<file path="src/rtl/mcpu_ctrl_pkg.sv">
// Shared encodings for the multicycle MIPS-subset controller:
// FSM states, opcodes, ALU function codes and mux select codes.
package mcpu_ctrl_pkg;

  typedef enum logic [3:0] {
    S_IF     = 4'd0,
    S_ID     = 4'd1,
    S_EXE_LS = 4'd2,
    S_MEM    = 4'd3,
    S_WB_LD  = 4'd4,
    S_EXE_BR = 4'd5,
    S_EXE_AL = 4'd6,
    S_WB_AL  = 4'd7,
    S_HALT   = 4'd8
  } state_t;

  typedef enum logic [2:0] {
    CL_ALU,
    CL_LS,
    CL_BR,
    CL_JMP,
    CL_HALT,
    CL_ILL
  } iclass_t;

  localparam logic [5:0] OP_ADD  = 6'b000000;
  localparam logic [5:0] OP_SUB  = 6'b000001;
  localparam logic [5:0] OP_ADDI = 6'b000010;
  localparam logic [5:0] OP_OR   = 6'b010000;
  localparam logic [5:0] OP_AND  = 6'b010001;
  localparam logic [5:0] OP_ORI  = 6'b010010;
  localparam logic [5:0] OP_ANDI = 6'b010011;
  localparam logic [5:0] OP_SLL  = 6'b011000;
  localparam logic [5:0] OP_SLT  = 6'b100110;
  localparam logic [5:0] OP_SLTI = 6'b100111;
  localparam logic [5:0] OP_SW   = 6'b110000;
  localparam logic [5:0] OP_LW   = 6'b110001;
  localparam logic [5:0] OP_BEQ  = 6'b110100;
  localparam logic [5:0] OP_BNE  = 6'b110101;
  localparam logic [5:0] OP_BLTZ = 6'b110110;
  localparam logic [5:0] OP_J    = 6'b111000;
  localparam logic [5:0] OP_JR   = 6'b111001;
  localparam logic [5:0] OP_JAL  = 6'b111010;
  localparam logic [5:0] OP_HALT = 6'b111111;

  // andi uses its own code: the ALU zero-extends only on 111
  localparam logic [2:0] ALU_ADD  = 3'b000;
  localparam logic [2:0] ALU_SUB  = 3'b001;
  localparam logic [2:0] ALU_SLL  = 3'b010;
  localparam logic [2:0] ALU_AND  = 3'b011;
  localparam logic [2:0] ALU_OR   = 3'b100;
  localparam logic [2:0] ALU_SLT  = 3'b110;
  localparam logic [2:0] ALU_ANDI = 3'b111;

  localparam logic [1:0] PC_SEQ = 2'b00;
  localparam logic [1:0] PC_BR  = 2'b01;
  localparam logic [1:0] PC_JR  = 2'b10;
  localparam logic [1:0] PC_JMP = 2'b11;

  localparam logic [1:0] RD_RA = 2'b00;
  localparam logic [1:0] RD_RT = 2'b01;
  localparam logic [1:0] RD_RD = 2'b10;

endpackage

</file>
<file path="src/rtl/mcpu_opcode_decode.sv">
// Combinational opcode/flag decoder producing datapath selects
// and an instruction class for the control FSM.
module mcpu_opcode_decode
  import mcpu_ctrl_pkg::*;
#(
  parameter int OPCODE_W = 6
) (
  input  logic [OPCODE_W-1:0] opcode,
  input  logic                zero,
  input  logic                sign,
  output iclass_t             iclass,
  output logic                is_lw,
  output logic                is_jal,
  output logic                ALUSrcA,
  output logic                ALUSrcB,
  output logic                ExtSel,
  output logic                DBDATASrc,
  output logic                WrRegDSrc,
  output logic [2:0]          ALUOp,
  output logic [1:0]          PCSrc,
  output logic [1:0]          RegDst
);

  typedef logic [OPCODE_W-1:0] op_t;

  always_comb begin
    iclass    = CL_ILL;
    is_lw     = 1'b0;
    is_jal    = 1'b0;
    ALUSrcA   = 1'b0;
    ALUSrcB   = 1'b0;
    ExtSel    = 1'b0;
    DBDATASrc = 1'b0;
    WrRegDSrc = 1'b1;
    ALUOp     = ALU_ADD;
    PCSrc     = PC_SEQ;
    RegDst    = RD_RD;
    unique case (1'b1)
      opcode == op_t'(OP_ADD): iclass = CL_ALU;
      opcode == op_t'(OP_SUB): begin
        iclass = CL_ALU;
        ALUOp  = ALU_SUB;
      end
      opcode == op_t'(OP_ADDI): begin
        iclass  = CL_ALU;
        ALUSrcB = 1'b1;
        ExtSel  = 1'b1;
        RegDst  = RD_RT;
      end
      opcode == op_t'(OP_OR): begin
        iclass = CL_ALU;
        ALUOp  = ALU_OR;
      end
      opcode == op_t'(OP_AND): begin
        iclass = CL_ALU;
        ALUOp  = ALU_AND;
      end
      opcode == op_t'(OP_ORI): begin
        iclass  = CL_ALU;
        ALUOp   = ALU_OR;
        ALUSrcB = 1'b1;
        RegDst  = RD_RT;
      end
      opcode == op_t'(OP_ANDI): begin
        iclass  = CL_ALU;
        ALUOp   = ALU_ANDI;
        ALUSrcB = 1'b1;
        RegDst  = RD_RT;
      end
      opcode == op_t'(OP_SLL): begin
        iclass  = CL_ALU;
        ALUOp   = ALU_SLL;
        ALUSrcA = 1'b1;
      end
      opcode == op_t'(OP_SLT): begin
        iclass = CL_ALU;
        ALUOp  = ALU_SLT;
      end
      opcode == op_t'(OP_SLTI): begin
        iclass  = CL_ALU;
        ALUOp   = ALU_SLT;
        ALUSrcB = 1'b1;
        ExtSel  = 1'b1;
        RegDst  = RD_RT;
      end
      opcode == op_t'(OP_SW): begin
        iclass  = CL_LS;
        ALUSrcB = 1'b1;
        ExtSel  = 1'b1;
        RegDst  = RD_RT;
      end
      opcode == op_t'(OP_LW): begin
        iclass    = CL_LS;
        is_lw     = 1'b1;
        ALUSrcB   = 1'b1;
        ExtSel    = 1'b1;
        DBDATASrc = 1'b1;
        RegDst    = RD_RT;
      end
      opcode == op_t'(OP_BEQ): begin
        iclass = CL_BR;
        ALUOp  = ALU_SUB;
        ExtSel = 1'b1;
        PCSrc  = zero ? PC_BR : PC_SEQ;
      end
      opcode == op_t'(OP_BNE): begin
        iclass = CL_BR;
        ALUOp  = ALU_SUB;
        ExtSel = 1'b1;
        PCSrc  = zero ? PC_SEQ : PC_BR;
      end
      opcode == op_t'(OP_BLTZ): begin
        iclass = CL_BR;
        ALUOp  = ALU_SUB;
        ExtSel = 1'b1;
        PCSrc  = sign ? PC_BR : PC_SEQ;
      end
      opcode == op_t'(OP_J): begin
        iclass = CL_JMP;
        PCSrc  = PC_JMP;
      end
      opcode == op_t'(OP_JR): begin
        iclass = CL_JMP;
        PCSrc  = PC_JR;
      end
      opcode == op_t'(OP_JAL): begin
        iclass    = CL_JMP;
        is_jal    = 1'b1;
        PCSrc     = PC_JMP;
        WrRegDSrc = 1'b0;
        RegDst    = RD_RA;
      end
      opcode == op_t'(OP_HALT): iclass = CL_HALT;
      default: iclass = CL_ILL;
    endcase
  end

endmodule

</file>
<file path="src/rtl/mcpu_ctrl_fsm.sv">
// Multicycle control FSM with variable-latency memory wait and timeout.
// ILLEGAL_OP_TRAP_EN: undecoded opcodes halt and raise sticky illegal_op.
module mcpu_ctrl_fsm
  import mcpu_ctrl_pkg::*;
#(
  parameter int OPCODE_W    = 6,
  parameter int TMO_W       = 4,
  parameter int MEM_TIMEOUT = 15
) (
  input  logic                CLK,
  input  logic                Reset,
  input  logic [OPCODE_W-1:0] opcode,
  input  logic                zero,
  input  logic                sign,
  input  logic                mem_ready,
  output logic [3:0]          State,
  output logic                PCWre,
  output logic                IRWre,
  output logic                RegWre,
  output logic                mRD,
  output logic                mWR,
  output logic                InsMemRW,
  output logic                ALUSrcA,
  output logic                ALUSrcB,
  output logic                ExtSel,
  output logic                DBDATASrc,
  output logic                WrRegDSrc,
  output logic [2:0]          ALUOp,
  output logic [1:0]          PCSrc,
  output logic [1:0]          RegDst,
  output logic                retire,
  output logic                halted,
`ifdef ILLEGAL_OP_TRAP_EN
  output logic                illegal_op,
`endif
  output logic                mem_err
);

  state_t           state, nxt;
  logic [TMO_W-1:0] cnt, cnt_d;
  logic             err_set;
  iclass_t          iclass;
  logic             is_lw, is_jal;

  mcpu_opcode_decode #(.OPCODE_W(OPCODE_W)) u_dec (
    .opcode    (opcode),
    .zero      (zero),
    .sign      (sign),
    .iclass    (iclass),
    .is_lw     (is_lw),
    .is_jal    (is_jal),
    .ALUSrcA   (ALUSrcA),
    .ALUSrcB   (ALUSrcB),
    .ExtSel    (ExtSel),
    .DBDATASrc (DBDATASrc),
    .WrRegDSrc (WrRegDSrc),
    .ALUOp     (ALUOp),
    .PCSrc     (PCSrc),
    .RegDst    (RegDst)
  );

`ifdef ILLEGAL_OP_TRAP_EN
  logic ill_set;
`endif

  always_ff @(posedge CLK) begin
    if (Reset) begin
      state   <= S_IF;
      cnt     <= '0;
      mem_err <= 1'b0;
`ifdef ILLEGAL_OP_TRAP_EN
      illegal_op <= 1'b0;
`endif
    end else begin
      state   <= nxt;
      cnt     <= cnt_d;
      mem_err <= mem_err | err_set;
`ifdef ILLEGAL_OP_TRAP_EN
      illegal_op <= illegal_op | ill_set;
`endif
    end
  end

  always_comb begin
    nxt      = state;
    cnt_d    = '0;
    err_set  = 1'b0;
    PCWre    = 1'b0;
    IRWre    = 1'b0;
    RegWre   = 1'b0;
    mRD      = 1'b0;
    mWR      = 1'b0;
    InsMemRW = 1'b1;
    halted   = 1'b0;
`ifdef ILLEGAL_OP_TRAP_EN
    ill_set  = 1'b0;
`endif
    unique case (state)
      S_IF: begin
        IRWre = 1'b1;
        nxt   = S_ID;
      end
      S_ID: begin
        unique case (iclass)
          CL_HALT: nxt = S_HALT;
          CL_JMP: begin
            PCWre  = 1'b1;
            RegWre = is_jal;
            nxt    = S_IF;
          end
          CL_BR: nxt = S_EXE_BR;
          CL_LS: nxt = S_EXE_LS;
`ifdef ILLEGAL_OP_TRAP_EN
          CL_ILL: begin
            nxt     = S_HALT;
            ill_set = 1'b1;
          end
`endif
          default: nxt = S_EXE_AL;
        endcase
      end
      S_EXE_BR: begin
        PCWre = 1'b1;
        nxt   = S_IF;
      end
      S_EXE_LS: nxt = S_MEM;
      S_MEM: begin
        mRD = is_lw;
        mWR = ~is_lw;
        // a ready on the timeout cycle still completes normally
        if (mem_ready) begin
          if (is_lw) begin
            nxt = S_WB_LD;
          end else begin
            PCWre = 1'b1;
            nxt   = S_IF;
          end
        end else if (cnt == TMO_W'(MEM_TIMEOUT)) begin
          nxt     = S_HALT;
          err_set = 1'b1;
        end else begin
          cnt_d = cnt + TMO_W'(1);
        end
      end
      S_WB_LD: begin
        RegWre = 1'b1;
        PCWre  = 1'b1;
        nxt    = S_IF;
      end
      S_EXE_AL: nxt = S_WB_AL;
      S_WB_AL: begin
        RegWre = 1'b1;
        PCWre  = 1'b1;
        nxt    = S_IF;
      end
      S_HALT: begin
        InsMemRW = 1'b0;
        halted   = 1'b1;
      end
      default: nxt = S_IF;
    endcase
  end

  assign State  = state;
  assign retire = PCWre;

endmodule

</file>
<file path="config.mk">
export PLATFORM = asap7
export DESIGN_NAME = mcpu_ctrl_fsm
export DESIGN_NICKNAME = d
export VERILOG_FILES = /design/src/rtl/mcpu_ctrl_pkg.sv /design/src/rtl/mcpu_opcode_decode.sv /design/src/rtl/mcpu_ctrl_fsm.sv
export SDC_FILE = /design/constraint.sdc
export NUM_CORES = 1
export LEC_CHECK = 0
export BUFFER_PORTS_ARGS = -buffer_cell BUFx4_ASAP7_75t_R
export CORE_UTILIZATION = 53
export CORNER = BC
export DETAILED_ROUTE_END_ITERATION = 10
export PLACE_DENSITY = 0.87
export SYNTH_ARGS = -nofsm -noshare
export SYNTH_HDL_FRONTEND = slang
export SYNTH_HIERARCHICAL = 1
export SYNTH_MINIMUM_KEEP_SIZE = 0
export SYNTH_SLANG_ARGS = --single-unit
</file>
<file path="constraint.sdc">
# times in ps, capacitances in fF
create_clock -name CLK -period 220 [get_ports CLK]
set_clock_uncertainty 20 [all_clocks]
set_input_delay 11 -clock CLK [delete_from_list [all_inputs] [get_ports CLK]]
set_output_delay 11 -clock CLK [all_outputs]
set_load 1 [all_outputs]
</file>
==> results of run 1 <==
## cells in the mapped netlist, types with 4 or more instances
master and instances:
AO21x1 12, INVx1 17, DFFHQNx1 9, BUFx2 5, AND3x1 5, AND5x1 4
NAND2x1 6, AND4x2 5, AND2x2 7, XOR2x2 4, BUFx6f 6, AND4x1 6
OA21x2 9, OA211x2 4, NOR2x1 7
## layout make-up
type                       count  area (um2)  area share
clock buffer                   4      0.2916     0.01364
inverter                      21       1.094     0.05116
tap                           40       1.166     0.05457
multi-input combinational    102       11.43      0.5348
sequential                     9       2.639      0.1235
timing repair buffer          49       4.753      0.2224
## report_power, final
group | internal [mW] | leakage, nW | switching [mW]
clock network | 0.0240 | 0.174 | 0.0202
registers | 0.0816 | 1.52 | 0.0166
logic | 0.139 | 13.5 | 0.0998
total | 0.245 | 15.2 | 0.137
## worst max path at each step
stage | end | cells after the start | start | slack [ps]
2_1_floorplan | State[2]$_SDFFE_PP0P_ | 9 | opcode[5] | 12
3_3_place_gp | RegWre | 10 | opcode[5] | 7
3_5_place_dp | RegWre | 10 | opcode[2] | 3
4_1_cts | RegWre | 5 | State[1]$_SDFFE_PP0P_ | 3
5_1_grt | RegWre | 5 | State[1]$_SDFFE_PP0P_ | 0.4
6_report | RegWre | 10 | opcode[2] | 3
## per-layer routing
layer / GRT usage / share of wire / vias to the layer above
M2: 0.1447 / 0.35 / 794
M1: - / - / 601
M4: 0.01767 / 0.066 / 28
M5: 0.01876 / 0.036 / 0
M3: 0.1802 / 0.55 / 94
M6: 0 / 0 / 0
M7: 0 / 0 / -
## repair_timing
action                                  CTS  global route
gates resized for setup                   0             5
endpoints found under the setup margin    0             1
hold buffers                              3             0
endpoints found under the hold margin     7             0
setup buffers                             0             0
## cell families after synthesis
kind of cell,Yosys count
buffers and inverters,36
flip-flops,9
AO/OA/AOI/OAI,38
XOR/XNOR,5
AND/OR/NAND/NOR,59
## worst max-delay path, stage by stage
cell     delay [ps]
BUFx4            24
AND2x4           19
AOI22x1           9
OA21x2           17
OA21x2           18
INVx1            10
AND2x2           18
AND3x1           13
AO32x2           24
BUFx4            19
## metrics by stage
stage               hold WS (ps)  setup WS, ps
finish                     3.422         3.098
global route               3.414        0.4226
CTS                        2.752         2.842
detailed placement         7.819         3.284
global placement           7.090         7.277
floorplan                 -13.74         11.86
## state kept, by name, indices dropped and copies added (netlist names)
signal and flops:
State 4, cnt 4, mem_err 1
==> impl_metrics.ini, run 1 <==
[placed_design]
placed_cells = 218
gp_congestion = 0.4926
portBuffers = 35
hpwl_um = 308.3
placed_cell_area_um2 = 20.66

[cells_and_area]
drive_gt1_frac = 0.5730
fin_area_um2 = 21.37
nNetsFinal = 197
layout_commonest_cell = BUFx4
num_antenna_cells = 0
fin_cells = 225
final_cell_mix = BUFx4 (35), INVx1 (16), AO21x1 (12), BUFx3 (11), OA21x2 (9)
fillers = 158
syn_to_final_growth_pct = 27.36
utilization = 0.7117

[drt]
drc = 0
dr_wl_m4_um = 24
wl_m2_um = 127
wl_per_cell_um = 1.618
m3_length_um = 199
via_count = 1517
postRouteAntennaNets = 0
wirelength_um = 364
drt_iter0_drc = 15
first_pass_iters = 2
vias_per_cell = 6.742

[die]
boundaryPins = 36
die_area_um2 = 58.17
start_util = 0.5587
fp-row-count = 20
dieWidth_um = 7.627
die_h_um = 7.627
core-area_um2 = 30.03

[timing]
tns_ps = 0
fin_crit_sh = 0.9859
period_needed_ps = 216.9
worstMarginPinSlew_ps = 52.87
hold_viol_final = 0
relSlewSlack = 0.8348
max_freq_mhz = 4610
rsz0062_at_grt = no
drv_slew = 0
finalSetupViolCount = 0

[yosys]
synth-compound-area-share = 0.2502
syn-mean-instance-area_um2 = 0.1142
ys_seq_area_frac = 0.1564
async_reset_ff_frac = 0
synthSimpleGateAreaFrac = 0.3727
synth_comb_area_leader = simple AND/OR/NAND/NOR gates
ys_top_cells_by_area = DFFHQNx1 (16%), AO21x1 (6.3%), OA21x2 (5.5%)
synthCells = 147
yosys.area.top_type_share = 0.1564
ys_types = 42
ys_warn_count = 33
synthAdderAreaFrac = 0
synthXorXnorAreaFrac = 0.04778
synth_seq_cells = 9
synth_fp_nets = 158
synthFlopType = DFFHQNx1
netlist_area_um2 = 16.78
synth_top_area_cell = DFFHQNx1

[clock_tree]
numCtsBuffers = 3
clk_pin_slew_ps = 12
clkLatencyLatePin_ps = 28
cts_sinks = 9
cts_root_buf = BUFx2
clockBufferDepth = 2
h-tree-depth = 1
cts_tree = built

[hold_path]
min_to = cnt[2]$_SDFF_PP0_
min-delay-start = mem_ready
whs_path_depth = 4
hold_path.class = input port to flop

[setup_path]
r2r_end = State[2]$_SDFFE_PP0P_
critical_path_class = input port to primary output
reg2reg_depth = 5
critical_path_arrival_ps = 186
cp_data_required_time_ps = 189
r2r_slack_ps = 40
critPathCaptureType = primary output
critPathLaunchType = input port
crit_fanout = 14
reg2reg_from = State[1]$_SDFFE_PP0P_

[power_and_ir_drop]
ir_drop_mv = 11.83
total_power_mw = 0.3815
powerDensity_nw_per_um2 = 17850
power.leakage_nw = 15.22

[outcome]
outcome = completed

[global_route]
grt_use_total = 0.07554
overflow = 0
grt_pass1_wl_um = 596
grt_max_degree = 15
grt_pass1_vias = 1446

[run]
cap_violations = 0
Power figures use the tool's default switching activity.
==> run 2: changes to the inputs <==
- ABC_AREA: unset -> 1
- BUFFER_PORTS_ARGS: -buffer_cell BUFx4_ASAP7_75t_R -> -buffer_cell BUFx2_ASAP7_75t_R
- CORE_ASPECT_RATIO: unset -> 0.5
- CORE_UTILIZATION: 53 -> 54
- PLACE_DENSITY: 0.87 -> 0.88
==> impl_metrics.ini, run 2 <==
[setup_path]
cp_data_required_time_ps = 189
r2r_slack_ps = 42
r2r_end = State[2]$_SDFFE_PP0P_
critical_path_arrival_ps = 185
critPathLaunchType = input port
reg2reg_depth = 8
reg2reg_from = State[1]$_SDFFE_PP0P_
startpoint = opcode[0]
critPathCaptureType = primary output
crit_fanout = 4
critical_path_class = input port to primary output

[die]
fp-row-count = 14
die_h_um = 6.103
dieWidth_um = 10.21
start_util = 0.5899
boundaryPins = 36
core-area_um2 = 30.82
die_area_um2 = 62.28

[drt]
top_layer = M5
wl_m2_um = 143
dr_wl_m4_um = 38
m3_length_um = 222
via_count = 1632
drc = 0
drt_iter0_drc = 6
vias_per_cell = 6.182
first_pass_iters = 2
wirelength_um = 426
wl_per_cell_um = 1.614
postRouteAntennaNets = 0

[power_and_ir_drop]
ir_drop_mv = 2.917
power.leakage_nw = 18.71
total_power_mw = 0.3469
powerDensity_nw_per_um2 = 13770

[global_route]
grt_pass1_wl_um = 611
overflow = 0
grt_max_degree = 7
grt_use_total = 0.07549
grt_pass1_vias = 1533

[yosys]
ys_types = 34
synth_fp_nets = 176
ys_seq_area_frac = 0.1443
synth_top_area_cell = DFFHQNx1
netlist_area_um2 = 18.18
synthCells = 165
syn-mean-instance-area_um2 = 0.1102
async_reset_ff_frac = 0
ys_warn_count = 33
synth_seq_cells = 9
synth.top_cells.by_count = INVx1 (25), NOR2x1 (23), NAND2x1 (22)
yosys.area.top_type_share = 0.1443
ys_top_cells_by_area = DFFHQNx1 (14%), NOR2x1 (11%), NAND2x1 (11%)
synthFlopType = DFFHQNx1
synth.most_common_cell = INVx1

[clock_tree]
cts_tree = built
cts_sinks = 9
numCtsBuffers = 3
cts_root_buf = BUFx2
clockBufferDepth = 2
clkLatencyLatePin_ps = 29
clk_pin_slew_ps = 15
h-tree-depth = 1

[timing]
max_freq_mhz = 4639
period_needed_ps = 215.6
drv_slew = 0
finalSetupViolCount = 0
fin_crit_sh = 0.9798
relSlewSlack = 0.8830
whs_ps = 5.769
hold_viol_final = 0
worstMarginPinSlew_ps = 37.44

[placed_design]
placed_cell_area_um2 = 23.09
portBuffers = 35
gp_congestion = 0.5193
hpwl_um = 317.8

[cells_and_area]
drive_gt1_frac = 0.5508
final_cell_mix = BUFx3 (38), BUFx2 (37), NOR2x1 (22), INVx1 (19), NAND2x1 (17)
layout_commonest_cell = BUFx3
syn_to_final_growth_pct = 38.57
num_antenna_cells = 0
fillers = 129
nNetsFinal = 248
fin_area_um2 = 25.19

[hold_path]
whs_path_depth = 5
min_to = State[2]$_SDFFE_PP0P_
hold_path.class = input port to flop
min-delay-start = mem_ready

[run]
cap_violations = 0

[outcome]
outcome = completed
==> run 2: critical path: stages <==
cell and delay (ps):
BUFx3 16, NAND2x2 12, BUFx3 16, OR3x1 23
NAND3x1 15, OAI21x1 14, INVx2 10, NOR2x1 12
NAND2x2 12, NAND2x1 7, AO21x2 19, BUFx2 14
==> run 2: layer usage <==
metal  vias to the layer above  global-route usage
M6                           0                   0
M5                           0             0.03026
M4                          25             0.01937
M7                           -                   0
M3                         107              0.1629
M2                         850              0.1534
M1                         650                   -
==> run 2: layout make-up <==
| type | count | area, um2 | share of cell area |
|---|---|---|---|
| multi-input combinational | 113 | 12.98 | 0.5150 |
| clock buffer | 4 | 0.4520 | 0.01794 |
| inverter | 33 | 1.852 | 0.07350 |
| sequential | 9 | 2.654 | 0.1053 |
| tap | 28 | 0.8165 | 0.03241 |
| timing repair buffer | 77 | 6.444 | 0.2558 |
==> run 2: logic make-up (layout without fill, tap and decap cells) <==
family | after synthesis | count (layout) | share of synthesized area
xor gates and xnor gates | 2 | 2 | 0.01764
buffers and inverters | 43 | 114 | 0.1612
and+or+nand+nor | 84 | 84 | 0.5004
AOI/OAI and AO/OA | 27 | 27 | 0.1764
DFF | 9 | 9 | 0.1443
==> run 2: how the worst max path moves through the flow <==
stage,endpoint,slack (ps),depth (start not counted)
2_1_floorplan,retire,-0.6,15
3_3_place_gp,PCWre,-3,14
3_5_place_dp,retire,-8,14
4_1_cts,retire,0.4,14
5_1_grt,retire,-1,15
6_report,retire,4,12
==> run 2: stage by stage <==
| stage | cells | TNS, ps | setup slack, ps | utilization |
|---|---|---|---|---|
| 4_1_cts | 259 | 0 | 0.4257 | 0.7890 |
| 6_report | 264 | 0 | 4.448 | 0.8174 |
| 3_3_place_gp | 247 | -6.412 | -3.026 | 0.7493 |
| 3_5_place_dp | 247 | -23.81 | -7.828 | 0.7493 |
| 5_1_grt | 264 | -2.565 | -1.496 | 0.8174 |
| 2_1_floorplan | 165 | -0.5521 | -0.5521 | - |
==> run 2: where the power goes <==
part | switching (mW) | internal (mW) | leakage [nW] | total [mW]
Sequential | 0.0136 | 0.0733 | 1.55 | 0.0869
Combinational | 0.101 | 0.0856 | 16.8 | 0.187
Clock | 0.0248 | 0.0487 | 0.359 | 0.0735
Total | 0.139 | 0.208 | 18.7 | 0.347
==> run 2: what timing repair did <==
item | CTS | global route
endpoints found under the setup margin | 3 | 3
gates resized for setup | 7 | 14
pin swaps | 7 | 14
endpoints found under the hold margin | 9 | 0
setup buffers | 3 | 5
hold buffers | 5 | 0
==> run 3: changes to the inputs <==
- CELL_PAD_IN_SITES_DETAIL_PLACEMENT: unset -> 1
- CELL_PAD_IN_SITES_GLOBAL_PLACEMENT: unset -> 1
- CORE_UTILIZATION: 54 -> 30
- PLACE_DENSITY: 0.88 -> 0.7
==> impl_metrics.ini, run 3 (synthesis results as in run 2) <==
[cells_and_area]
nNetsFinal = 262
fillers = 450
final_cell_mix = BUFx3 (51), BUFx2 (36), NOR2x1 (20), INVx1 (18), NAND2x1 (18)
utilization = 0.4525
syn_to_final_growth_pct = 47.32
fin_cells = 290
num_antenna_cells = 0
fin_area_um2 = 26.78
layout_commonest_cell = BUFx3
drive_gt1_frac = 0.5840

[timing]
whs_ps = 3.390
drv_slew = 0
worstMarginPinSlew_ps = 34.30
fin_crit_sh = 0.9806
finalSetupViolCount = 0
period_needed_ps = 215.7
relSlewSlack = 0.8928
tns_ps = 0
hold_viol_final = 0
fin_ws_ps = 4.270
max_freq_mhz = 4635

[die]
fp-row-count = 20
start_util = 0.3071
die_area_um2 = 97.63
core-area_um2 = 59.19
die_h_um = 7.505
dieWidth_um = 13.01
boundaryPins = 36

[clock_tree]
cts_sinks = 9
numCtsBuffers = 3
h-tree-depth = 1
clockBufferDepth = 2
cts_tree = built
cts_root_buf = BUFx4
clk_pin_slew_ps = 10
clkLatencyLatePin_ps = 35

[global_route]
overflow = 0
grt_use_total = 0.05093
grt_pass1_vias = 1658
grt_pass1_wl_um = 660
grt_max_degree = 7

[setup_path]
reg2reg_from = State[1]$_SDFFE_PP0P_
cp_data_required_time_ps = 189
crit_fanout = 3
crit_slowest_cell = DFFHQNx2
r2r_slack_ps = 47
startpoint = State[1]$_SDFFE_PP0P_
r2r_end = cnt[2]$_SDFF_PP0_
cp_cell_sequence = INVx8, NOR2x2, NAND2x2, INVx4, NAND2x2, NAND2x1, AO21x2, BUFx2
reg2reg_depth = 5
cp-endpoint = PCWre
critical_path_class = flop to primary output
critical_path_arrival_ps = 185
critPathLaunchType = flop
critPathCaptureType = primary output
max_stage_delay_ps = 52
crit_top_cell = NAND2x2

[power_and_ir_drop]
p_sw_frac = 0.3960
power_frac_seq = 0.238
power_frac_clock = 0.173
power.leakage_nw = 19.95
ir_drop_mv = 5.243
p_switching_mw = 0.1381
total_power_mw = 0.3487
powerDensity_nw_per_um2 = 13020
p_int_mw = 0.2106
combPwrFrac = 0.589

[drt]
via_count = 1539
dr_wl_m4_um = 22
drc = 0
drt_iter0_drc = 11
vias_per_cell = 5.307
m3_length_um = 206
wl_per_cell_um = 1.355
wirelength_um = 393
first_pass_iters = 2
wl_m2_um = 147
postRouteAntennaNets = 0

[hold_path]
hold_path.class = input port to flop

[placed_design]
gp_congestion = 0.4831
portBuffers = 35
placed_cell_area_um2 = 23.68
pre_cts_ws_ps = -8.342
placed_cells = 261
hpwl_um = 326

[run]
cap_violations = 0

[outcome]
outcome = completed
## run 3: area by class of cell
class                           count  area [um2]  area share
Inverter                           33       1.866     0.06968
Sequential cell                     9       2.654     0.09907
Tap cell                           40       1.166     0.04355
Clock buffer                        4      0.3791     0.01415
Multi-Input combinational cell    113       13.09      0.4888
Timing Repair Buffer               91       7.625      0.2847
## run 3: routing by layer
metal,GRT usage,part of all wire,vias up
M1,-,-,678
M7,0,0,-
M5,0.01852,0.041,0
M6,0,0,0
M3,0.1138,0.52,56
M2,0.1019,0.37,779
M4,0.01124,0.056,26
## run 3: worst min-delay path by stage
stage          start                    end  slack, ps  depth (start not counted)
2_1_floorplan  Reset  State[0]$_SDFFE_PP0P_        -14                          1
3_3_place_gp   Reset  State[0]$_SDFFE_PP0P_          4                          2
3_5_place_dp   Reset  State[2]$_SDFFE_PP0P_          4                          2
4_1_cts        Reset  State[1]$_SDFFE_PP0P_          3                          5
5_1_grt        Reset  State[0]$_SDFFE_PP0P_          5                          5
6_report       Reset  State[1]$_SDFFE_PP0P_          3                          5
## run 3: worst max-delay path: cells and delay by family (launching register included)
kind                   cells  cell delay, ps
AOI/OAI and AO/OA          1              19
DFF                        1              52
buffers and inverters      3              31
and+or+nand+nor            4              46
## run 3: repair_timing
| action | 4_1_cts | 5_1_grt |
|---|---|---|
| setup buffers | 7 | 12 |
| pin swaps | 12 | 12 |
| gates resized for setup | 10 | 11 |
| endpoints found under the setup margin | 2 | 3 |
| hold buffers | 6 | 0 |
| endpoints found under the hold margin | 9 | 0 |
## run 3: power by group through the flow
stage | combinational [mW] | clock, mW | sequential, mW
5_1_grt | 0.215 | 0.0632 | 0.0834
2_1_floorplan | 0.140 | 0 | 0.0835
3_5_place_dp | 0.175 | 0 | 0.0867
6_report | 0.205 | 0.0604 | 0.0830
3_3_place_gp | 0.174 | 0 | 0.0865
4_1_cts | 0.185 | 0.0605 | 0.0849
